**src/rtl/nor_phy_pkg.sv**
```systemverilog
`default_nettype none
// ============================================================================
// nor_phy_pkg
//   FSM state encoding and counter constants shared by the NOR bus PHY.
//   Rev 1.0
// ============================================================================
package nor_phy_pkg;

   typedef enum logic [2:0] {
      IDLE     = 3'd0,
      SETUP    = 3'd1,
      RD_WAIT  = 3'd2,
      RD_DONE  = 3'd3,
      WR_PULSE = 3'd4,
      WR_HOLD  = 3'd5,
      TURN     = 3'd6
   } nor_phy_state_t;

   localparam int CNT_ONE = 1;

endpackage
`default_nettype wire

```
**src/rtl/nor_ry_sync.sv**
```systemverilog
`default_nettype none
// ============================================================================
// nor_ry_sync
//   Multi-flop synchroniser for the asynchronous RY/BY# pin; resets to busy.
//   Rev 1.0
// ============================================================================
module nor_ry_sync #(
   parameter int STAGES = 2
) (
   input  logic clk_i,
   input  logic reset_i,
   input  logic async_i,
   output logic sync_o
);

   logic [STAGES-1:0] sync_sr;

   always_ff @(posedge clk_i) begin
      if (reset_i) begin
         sync_sr <= '0;
      end else begin
         sync_sr <= {sync_sr[STAGES-2:0], async_i};
      end
   end

   assign sync_o = sync_sr[STAGES-1];

endmodule
`default_nettype wire

```
**src/rtl/nor_bus_phy.sv**
```systemverilog
`default_nettype none
// ============================================================================
// nor_bus_phy
//   NOR parallel-bus PHY: single-beat requests to registered CE#/OE#/WE# strobes.
//   Rev 1.0
// ============================================================================
module nor_bus_phy
   import nor_phy_pkg::*;
#(
   parameter int ADDR_W  = 26,
   parameter int DATA_W  = 16,
   parameter int CNT_W   = 8,
   parameter int RY_SYNC = 2
) (
   input  logic              clk_i,
   input  logic              reset_i,
   input  logic              req_valid_i,
   output logic              req_ready_o,
   input  logic              req_we_i,
   input  logic [ADDR_W-1:0] req_addr_i,
   input  logic [DATA_W-1:0] req_wdata_i,
   output logic              rsp_valid_o,
   output logic [DATA_W-1:0] rsp_rdata_o,
   input  logic [CNT_W-1:0]  cfg_rd_wait_i,
   input  logic [CNT_W-1:0]  cfg_wr_pulse_i,
   input  logic [CNT_W-1:0]  cfg_turn_i,
   input  logic              cfg_wait_ry_i,
   output logic              ry_busy_o,
   output logic [ADDR_W-1:0] nor_addr_o,
   input  logic [DATA_W-1:0] nor_data_i,
   output logic [DATA_W-1:0] nor_data_o,
   output logic              nor_data_oe_o,
   output logic              nor_ce_o,
   output logic              nor_oe_o,
   output logic              nor_we_o,
   input  logic              nor_ry_i
);

   // Counter load value for a programmed cycle count; zero behaves like one.
   function automatic logic [CNT_W-1:0] load_val(input logic [CNT_W-1:0] cfg);
      return (cfg == '0) ? '0 : cfg - CNT_W'(CNT_ONE);
   endfunction

   nor_phy_state_t   state, state_d;
   logic [CNT_W-1:0] cnt;
   logic [CNT_W-1:0] rd_ld, wr_ld, turn_ld;
   logic             turn_zero;
   logic             acc_we;
   logic             ry_sync;
   logic             accept;
   logic             we_next;
   logic             ce_d, oe_d, we_d, doe_d, rsp_d;

   nor_ry_sync #(.STAGES(RY_SYNC)) u_ry_sync (
      .clk_i   (clk_i),
      .reset_i (reset_i),
      .async_i (nor_ry_i),
      .sync_o  (ry_sync)
   );

   assign ry_busy_o   = ~ry_sync;
   assign req_ready_o = (state == IDLE) && !(cfg_wait_ry_i && ry_busy_o);
   assign accept      = req_valid_i && req_ready_o;
   assign we_next     = (state == IDLE) ? req_we_i : acc_we;

   always_ff @(posedge clk_i) begin
      if (reset_i) begin
         state <= IDLE;
      end else begin
         state <= state_d;
      end
   end

   always_comb begin
      state_d = state;
      case (state)
         IDLE:     if (accept) state_d = SETUP;
         SETUP:    state_d = acc_we ? WR_PULSE : RD_WAIT;
         RD_WAIT:  if (cnt == '0) state_d = RD_DONE;
         WR_PULSE: if (cnt == '0) state_d = WR_HOLD;
         RD_DONE,
         WR_HOLD:  state_d = turn_zero ? IDLE : TURN;
         TURN:     if (cnt == '0) state_d = IDLE;
         default:  state_d = IDLE;
      endcase
   end

   // Strobe levels for the upcoming cycle; registered below so pins never glitch.
   always_comb begin
      ce_d  = 1'b1;
      oe_d  = 1'b1;
      we_d  = 1'b1;
      doe_d = 1'b0;
      rsp_d = 1'b0;
      case (state_d)
         SETUP: begin
            ce_d  = 1'b0;
            doe_d = we_next;
         end
         RD_WAIT: begin
            ce_d = 1'b0;
            oe_d = 1'b0;
         end
         RD_DONE: rsp_d = 1'b1;
         WR_PULSE: begin
            ce_d  = 1'b0;
            we_d  = 1'b0;
            doe_d = 1'b1;
         end
         WR_HOLD: begin
            ce_d  = 1'b0;
            doe_d = 1'b1;
            rsp_d = 1'b1;
         end
         default: ;
      endcase
   end

   always_ff @(posedge clk_i) begin
      if (reset_i) begin
         cnt       <= '0;
         rd_ld     <= '0;
         wr_ld     <= '0;
         turn_ld   <= '0;
         turn_zero <= 1'b1;
         acc_we    <= 1'b0;
      end else begin
         if (accept) begin
            rd_ld     <= load_val(cfg_rd_wait_i);
            wr_ld     <= load_val(cfg_wr_pulse_i);
            turn_ld   <= load_val(cfg_turn_i);
            turn_zero <= (cfg_turn_i == '0);
            acc_we    <= req_we_i;
         end
         case (state)
            SETUP:            cnt <= acc_we ? wr_ld : rd_ld;
            RD_DONE, WR_HOLD: cnt <= turn_ld;
            RD_WAIT, WR_PULSE, TURN:
               if (cnt != '0) cnt <= cnt - CNT_W'(CNT_ONE);
            default: ;
         endcase
      end
   end

   always_ff @(posedge clk_i) begin
      if (reset_i) begin
         nor_ce_o      <= 1'b1;
         nor_oe_o      <= 1'b1;
         nor_we_o      <= 1'b1;
         nor_data_oe_o <= 1'b0;
         nor_addr_o    <= '0;
         nor_data_o    <= '0;
         rsp_valid_o   <= 1'b0;
         rsp_rdata_o   <= '0;
      end else begin
         nor_ce_o      <= ce_d;
         nor_oe_o      <= oe_d;
         nor_we_o      <= we_d;
         nor_data_oe_o <= doe_d;
         rsp_valid_o   <= rsp_d;
         if (accept) begin
            nor_addr_o <= req_addr_i;
            nor_data_o <= req_wdata_i;
         end
         if (state == RD_WAIT && state_d == RD_DONE) begin
            rsp_rdata_o <= nor_data_i;
         end
      end
   end

endmodule
`default_nettype wire
```
**config.mk**
```make
export PLATFORM = ihp-sg13g2
export DESIGN_NAME = nor_bus_phy
export DESIGN_NICKNAME = d
export VERILOG_FILES = /design/src/rtl/nor_phy_pkg.sv /design/src/rtl/nor_ry_sync.sv /design/src/rtl/nor_bus_phy.sv
export SDC_FILE = /design/constraint.sdc
export NUM_CORES = 1
export LEC_CHECK = 0
export CORE_ASPECT_RATIO = 0.5
export CORE_UTILIZATION = 32
export CTS_CLUSTER_SIZE = 6
export DETAILED_ROUTE_END_ITERATION = 12
export DONT_BUFFER_PORTS = 1
export PLACE_DENSITY = 0.43
export SYNTH_ARGS = -nofsm -noshare
export SYNTH_HDL_FRONTEND = slang
export SYNTH_SLANG_ARGS = --single-unit
```
**constraint.sdc**
```tcl
create_clock -name clk_i -period 1.59 [get_ports clk_i]
set_input_delay 0.0795 -clock clk_i [delete_from_list [all_inputs] [get_ports clk_i]]
set_output_delay 0.0795 -clock clk_i [all_outputs]
set_load 0.005 [all_outputs]
```
==> flow_metrics.env, run 1 <==
export IMPL_ys_ff_latch=102
export IMPL_synth_flop_cell="dfrbpq_1"
export IMPL_mostFrequentLayoutCell="nand2_1"
export IMPL_end_kind="flop"
export IMPL_routed_wl_um=21900
export IMPL_nets=881
export IMPL_cts_buffers=17
export IMPL_rrSetupSlack_ns=0.13
export IMPL_initial_core_util=0.327
export IMPL_dp_hpwl_um=15200
export IMPL_n_tap_cell=0
export IMPL_portBuffers=0
export IMPL_synthCells=562
export IMPL_cts_path_max_buffers=2
export IMPL_wl_metal2_um=11700
export IMPL_core_area_um2=28000
export IMPL_setup_viol=0
export IMPL_clk_latency_ns=0.30
export IMPL_path_class="flop to flop"
export IMPL_postRouteAntennaNets=0
export IMPL_synthesis_area_um2=9170
export IMPL_cts_tree="built"
export IMPL_grt_pass1_vias=4585
export IMPL_grt_overflow=0
export IMPL_p_leak_uw=1.05
export IMPL_status="finished with violations"
export IMPL_violations="fanout limit"
export IMPL_via_per_inst=5.32
export IMPL_wl_metal4_um=103
export IMPL_ir_worst_vdd_uv=13200
export IMPL_clk_pin_slew_worst_paths_ns=0.03
export IMPL_drtIter0Drc=180
export IMPL_die_h_um=155
export IMPL_antenna_found_initial=0
export IMPL_drive_gt1_frac=0.0712
export IMPL_top_layer_used="Metal4"
export IMPL_pin_count=153
export IMPL_rsz0062_at_grt="false"
export IMPL_post_drt_wl_per_cell_um=27.4
export IMPL_dieArea_um2=42400
export IMPL_worstPathArrival_ns=1.64
export IMPL_grt_usage=0.0679
export IMPL_power_density_nw_per_um2=555
export IMPL_first_pass_iters=4
export IMPL_ctsHtreeMaxLevel=4
export IMPL_rows=31
export IMPL_avgSynthCellArea_um2=16.3
export IMPL_grt_pass1_wl_um=32800
export IMPL_drc_errors=0
export IMPL_final_cell_mix="137 x nand2_1, 102 x dfrbpq_1, 102 x tiehi"
export IMPL_place_gp_congestion=0.513
export IMPL_setup_tns_ns=0
export IMPL_area_delta_synth_final_pct=35.5
export IMPL_antennaDiodeCount=0
export IMPL_dp_slack_ns=0.245
export IMPL_hold_path_class="input port to flop"
export IMPL_cp_max_fo=8
export IMPL_cts_root_buf="buf_8"
export IMPL_seq_area_frac_synth=0.545
export IMPL_cp_data_required_time_ns=1.77
export IMPL_ys_types=33
export IMPL_die_x_um=274
export IMPL_yosys_warnings=1
export IMPL_slew_violations=0
export IMPL_relSlewSlack=0.866
export IMPL_tightestPinTransition_ns=0.335
export IMPL_min_period_over_period=0.919
export IMPL_drv_cap=0
export IMPL_drv_fanout=1
export IMPL_setup_ws_ns=0.129
export IMPL_hold_ws_ns=0.0173
export IMPL_via_count=4260
export IMPL_skew_ns=0.00798
export IMPL_hold_violations=0
export IMPL_clock_sinks=102
export IMPL_route_metal3_wl_um=10100
export IMPL_startpoint_type="flop"
export IMPL_max_freq_mhz=684
export IMPL_period_minus_slack_ns=1.46
export IMPL_grt_max_degree=55
## synth_stat cells, drive strengths merged, types with 2 or more instances
| master | n | area, µm² |
|---|---|---|
| nor2b | 8 | 72.6 |
| nor3 | 8 | 79.8 |
| xor2 | 9 | 131 |
| nor4 | 5 | 65.3 |
| nand3 | 16 | 145 |
| buf | 40 | 359 |
| a21oi | 87 | 844 |
| inv | 6 | 32.7 |
| a21o | 6 | 76.2 |
| or2 | 2 | 18.1 |
| mux2 | 7 | 127 |
| dfrbpq | 102 | 5000 |
| a22oi | 17 | 184 |
| o21ai | 27 | 245 |
| a221oi | 3 | 43.5 |
| nor2 | 29 | 210 |
| nand2b | 20 | 181 |
| and2 | 11 | 99.8 |
| nand4 | 2 | 21.8 |
| nand2 | 148 | 1110 |
| xnor2 | 4 | 58.1 |
## area by class of cell
| cell class | instances | area (µm²) |
|---|---|---|
| clock buffer | 17 | 749 |
| clock inverter | 10 | 54.4 |
| fill | 1715 | 15600 |
| inverter | 6 | 34.5 |
| multi-input combinational | 413 | 3780 |
| sequential | 102 | 5000 |
| tie | 102 | 740 |
| timing repair buffer | 151 | 2070 |
## sequential cells by signal, summed over array words and instances, names as in the netlist
signal,flops
nor_addr_o,26
nor_data_o,16
rsp_rdata_o,16
cnt,8
rd_ld,8
turn_ld,8
wr_ld,8
state,3
u_ry_sync.sync_sr,2
acc_we,1
nor_ce_o,1
nor_data_oe_o,1
nor_oe_o,1
nor_we_o,1
rsp_valid_o,1
turn_zero,1
## repair_timing
action                                 in CTS  in global routing
setup endpoints to repair                   0                 29
hold buffers                              101                  0
endpoints found under the hold margin      94                  0
gates resized for setup                     0                 11
setup buffers                               0                  1
## metrics by stage
stage               instances  total power (µW)  cell area [µm²]   util
detailed placement        664              4400             9880  0.353
floorplan                 663              4250             9900      -
CTS                       792              6980            12300  0.440
finish                    801              6900            12400  0.444
global route              801              7190            12400  0.444
global placement          664              4400             9880  0.353
## report_power, final
| group | switching, µW | total (µW) | internal, µW |
|---|---|---|---|
| combinational | 399 | 772 | 373 |
| sequential | 91.1 | 3790 | 3700 |
| clock | 807 | 2330 | 1530 |
| total | 1300 | 6900 | 5600 |
## logic make-up (layout without fill, tap and decap cells)
kind of cell / count (synthesis) / count (layout) / share of synthesized area
mux: 7 / 7 / 0.0139
other cells: 1 / 102 / 0.000792
xor+xnor: 13 / 13 / 0.0206
compound gates: 140 / 140 / 0.152
flops: 102 / 102 / 0.545
simple gates: 253 / 253 / 0.225
buf+inv: 46 / 184 / 0.0428
## critical path: stages, from the launching register on
cell and delay [ns]:
dfrbpq_1 0.17, nand2b_1 0.16, nand4_1 0.09, buf_2 0.10
buf_4 0.11, buf_1 0.17, nand2_1 0.09, a21oi_1 0.09
dlygate4sd3_1 0.38
## worst paths after layout
kind                                              to  depth (start not counted)            startpoint
worst max-delay path                   nor_addr_o[7]                          8  u_ry_sync.sync_sr[1]
worst min register to register  u_ry_sync.sync_sr[1]                          1  u_ry_sync.sync_sr[0]
worst min-delay path                      turn_ld[3]                          4         cfg_turn_i[2]
worst max register to register         nor_addr_o[7]                          8  u_ry_sync.sync_sr[1]
## layer usage
layer,track usage,up-vias
Metal1,-,2338
Metal2,0.161,1898
Metal3,0.116,24
Metal4,0,0
Metal5,0,-
No activity file was read; power rests on OpenSTA's default activity.
==> run 2, diff against run 1 <==
==> constraint.sdc (replaced) <==
create_clock -name clk_i -period 1.4 [get_ports clk_i]
set_input_delay 0.28 -clock clk_i [delete_from_list [all_inputs] [get_ports clk_i]]
set_output_delay 0.28 -clock clk_i [all_outputs]
set_load 0.005 [all_outputs]
==> run 2 against run 1 <==
  * The run still ends with fanout limit unresolved
  * Count of clock-buffer cells in the layout is the same
  * Utilization decreased by 5.6 points
  * Sequential power up 13%
  * Largest cell class unchanged
  * Cell count down 12%
  * Die area unchanged
  * Hold slack gained 0.022 ns
  * Highest routed layer unchanged
  * Total power rose by 11%
  * Non-clock buffer count fell by 98
  * Critical endpoint is now req_ready_o
  * Design area shrank 13%
  * Critical path depth fell by 5
  * Sequential share of layout area up 5.9 points
==> flow_metrics.env, run 2 (synthesis gave the netlist of run 1 again) <==
export IMPL_hold_path_class="input port to flop"
export IMPL_setup_viol=0
export IMPL_top_regs="nor_addr_o (26), nor_data_o (16), rsp_rdata_o (16)"
export IMPL_cts_root_buf="buf_8"
export IMPL_regMostFlops="nor_addr_o"
export IMPL_ir_worst_vdd_uv=16800
export IMPL_antenna_found_initial=0
export IMPL_grt_max_degree=92
export IMPL_cts_buffers=17
export IMPL_r2r_cells=6
export IMPL_slew_violations=0
export IMPL_die_x_um=274
export IMPL_hold_violations=0
export IMPL_startpoint_type="flop"
export IMPL_rsz0062_at_grt="false"
export IMPL_core_area_um2=28000
export IMPL_antennaDiodeCount=0
export IMPL_cts_path_max_buffers=2
export IMPL_fin_util=0.387
export IMPL_initial_core_util=0.327
export IMPL_grt_overflow=0
export IMPL_drv_fanout=1
export IMPL_cp_max_fo=7
export IMPL_grt_pass1_vias=4171
export IMPL_area_delta_synth_final_pct=18.3
export IMPL_grt_usage=0.0636
export IMPL_via_count=3880
export IMPL_first_pass_iters=4
export IMPL_min_period_over_period=0.888
export IMPL_violations="fanout limit"
export IMPL_final_cell_mix="137 x nand2_1, 102 x dfrbpq_1, 102 x tiehi"
export IMPL_period_minus_slack_ns=1.24
export IMPL_dieArea_um2=42400
export IMPL_hold_depth=1
export IMPL_path_class="flop to output pin"
export IMPL_clk_latency_ns=0.30
export IMPL_grt_pass1_wl_um=30200
export IMPL_ctsHtreeMaxLevel=4
export IMPL_clock_sinks=102
export IMPL_tightestPinTransition_ns=0.275
export IMPL_setup_ws_ns=0.157
export IMPL_largest_register_ffs=26
export IMPL_power_density_nw_per_um2=706
export IMPL_portBuffers=0
export IMPL_setup_tns_ns=0
export IMPL_dp_slack_ns=0.111
export IMPL_die_h_um=155
export IMPL_rows=31
export IMPL_via_per_inst=5.52
export IMPL_cp_data_required_time_ns=1.12
export IMPL_cts_tree="built"
export IMPL_postRouteAntennaNets=0
export IMPL_p_leak_uw=1.11
export IMPL_clk_pin_slew_worst_paths_ns=0.03
export IMPL_pin_count=153
export IMPL_max_freq_mhz=804
export IMPL_routed_wl_um=20100
export IMPL_drtIter0Drc=180
export IMPL_nets=783
export IMPL_n_tap_cell=0
export IMPL_end_kind="output pin"
export IMPL_relSlewSlack=0.890
export IMPL_drc_errors=0
export IMPL_rrSetupSlack_ns=0.18
export IMPL_post_drt_wl_per_cell_um=28.5
export IMPL_drv_cap=0
export IMPL_dp_hpwl_um=15500
export IMPL_status="finished with violations"
export IMPL_mostFrequentLayoutCell="nand2_1"
export IMPL_skew_ns=0.00574
export IMPL_drive_gt1_frac=0.0797
export IMPL_place_gp_congestion=0.515
export IMPL_cts_setup_buffers=0
export IMPL_worstPathArrival_ns=0.96
-- run 2: cell types whose count changed in the layout (fill, tap and decap cells not counted), sizes merged --
| cell | change |
|---|---|
| dlygate4sd3 | -101 |
| buf | +3 |
-- run 2: worst paths after layout --
kind                             start                    to
hold reg to reg   u_ry_sync.sync_sr[0]  u_ry_sync.sync_sr[1]
hold / removal                 reset_i         nor_addr_o[3]
setup reg to reg              state[1]              rd_ld[7]
setup / recovery              state[1]           req_ready_o
-- run 2: critical path, stage by stage, from the launching register on --
cell      delay (ns)
dfrbpq_1        0.22
nor2_1          0.13
buf_1           0.14
and3_1          0.17
-- run 2: layout make-up --
cell class | instances | area (µm²)
clock buffers | 17 | 749
fillers | 1801 | 17200
flip-flops and latches | 102 | 5000
clock inverters | 10 | 54.4
inverters | 6 | 32.7
repair buffers | 53 | 497
multi-input cells | 413 | 3770
tie cells | 102 | 740
-- run 2: report_power, final --
group / switching [µW] / internal, µW
sequential: 93.7 / 4210
clock: 922 / 1730
combinational: 416 / 280
total: 1430 / 6220
-- run 2: through the flow --
| stage | hold WS, ns | total power, µW | std cells | area, µm² |
|---|---|---|---|---|
| 2_1_floorplan | 0.246 | 4830 | 663 | 9900 |
| 3_3_place_gp | 0.248 | 5050 | 676 | 10000 |
| 3_5_place_dp | 0.256 | 5050 | 676 | 10000 |
| 4_1_cts | 0.0339 | 7760 | 703 | 10800 |
| 5_1_grt | 0.0348 | 7990 | 703 | 10800 |
| 6_report | 0.0396 | 7650 | 703 | 10800 |
-- run 2: what timing repair did --
action	4_1_cts	5_1_grt
hold buffers	0	0
resized for setup	0	1
endpoints found under the setup margin	0	6
-- run 2: metal layers --
layer,global-route usage,routed length (µm),up-vias
Metal5,0,0,-
Metal4,0,67,0
Metal3,0.107,9290,12
Metal2,0.152,10700,1728
Metal1,-,-,2140
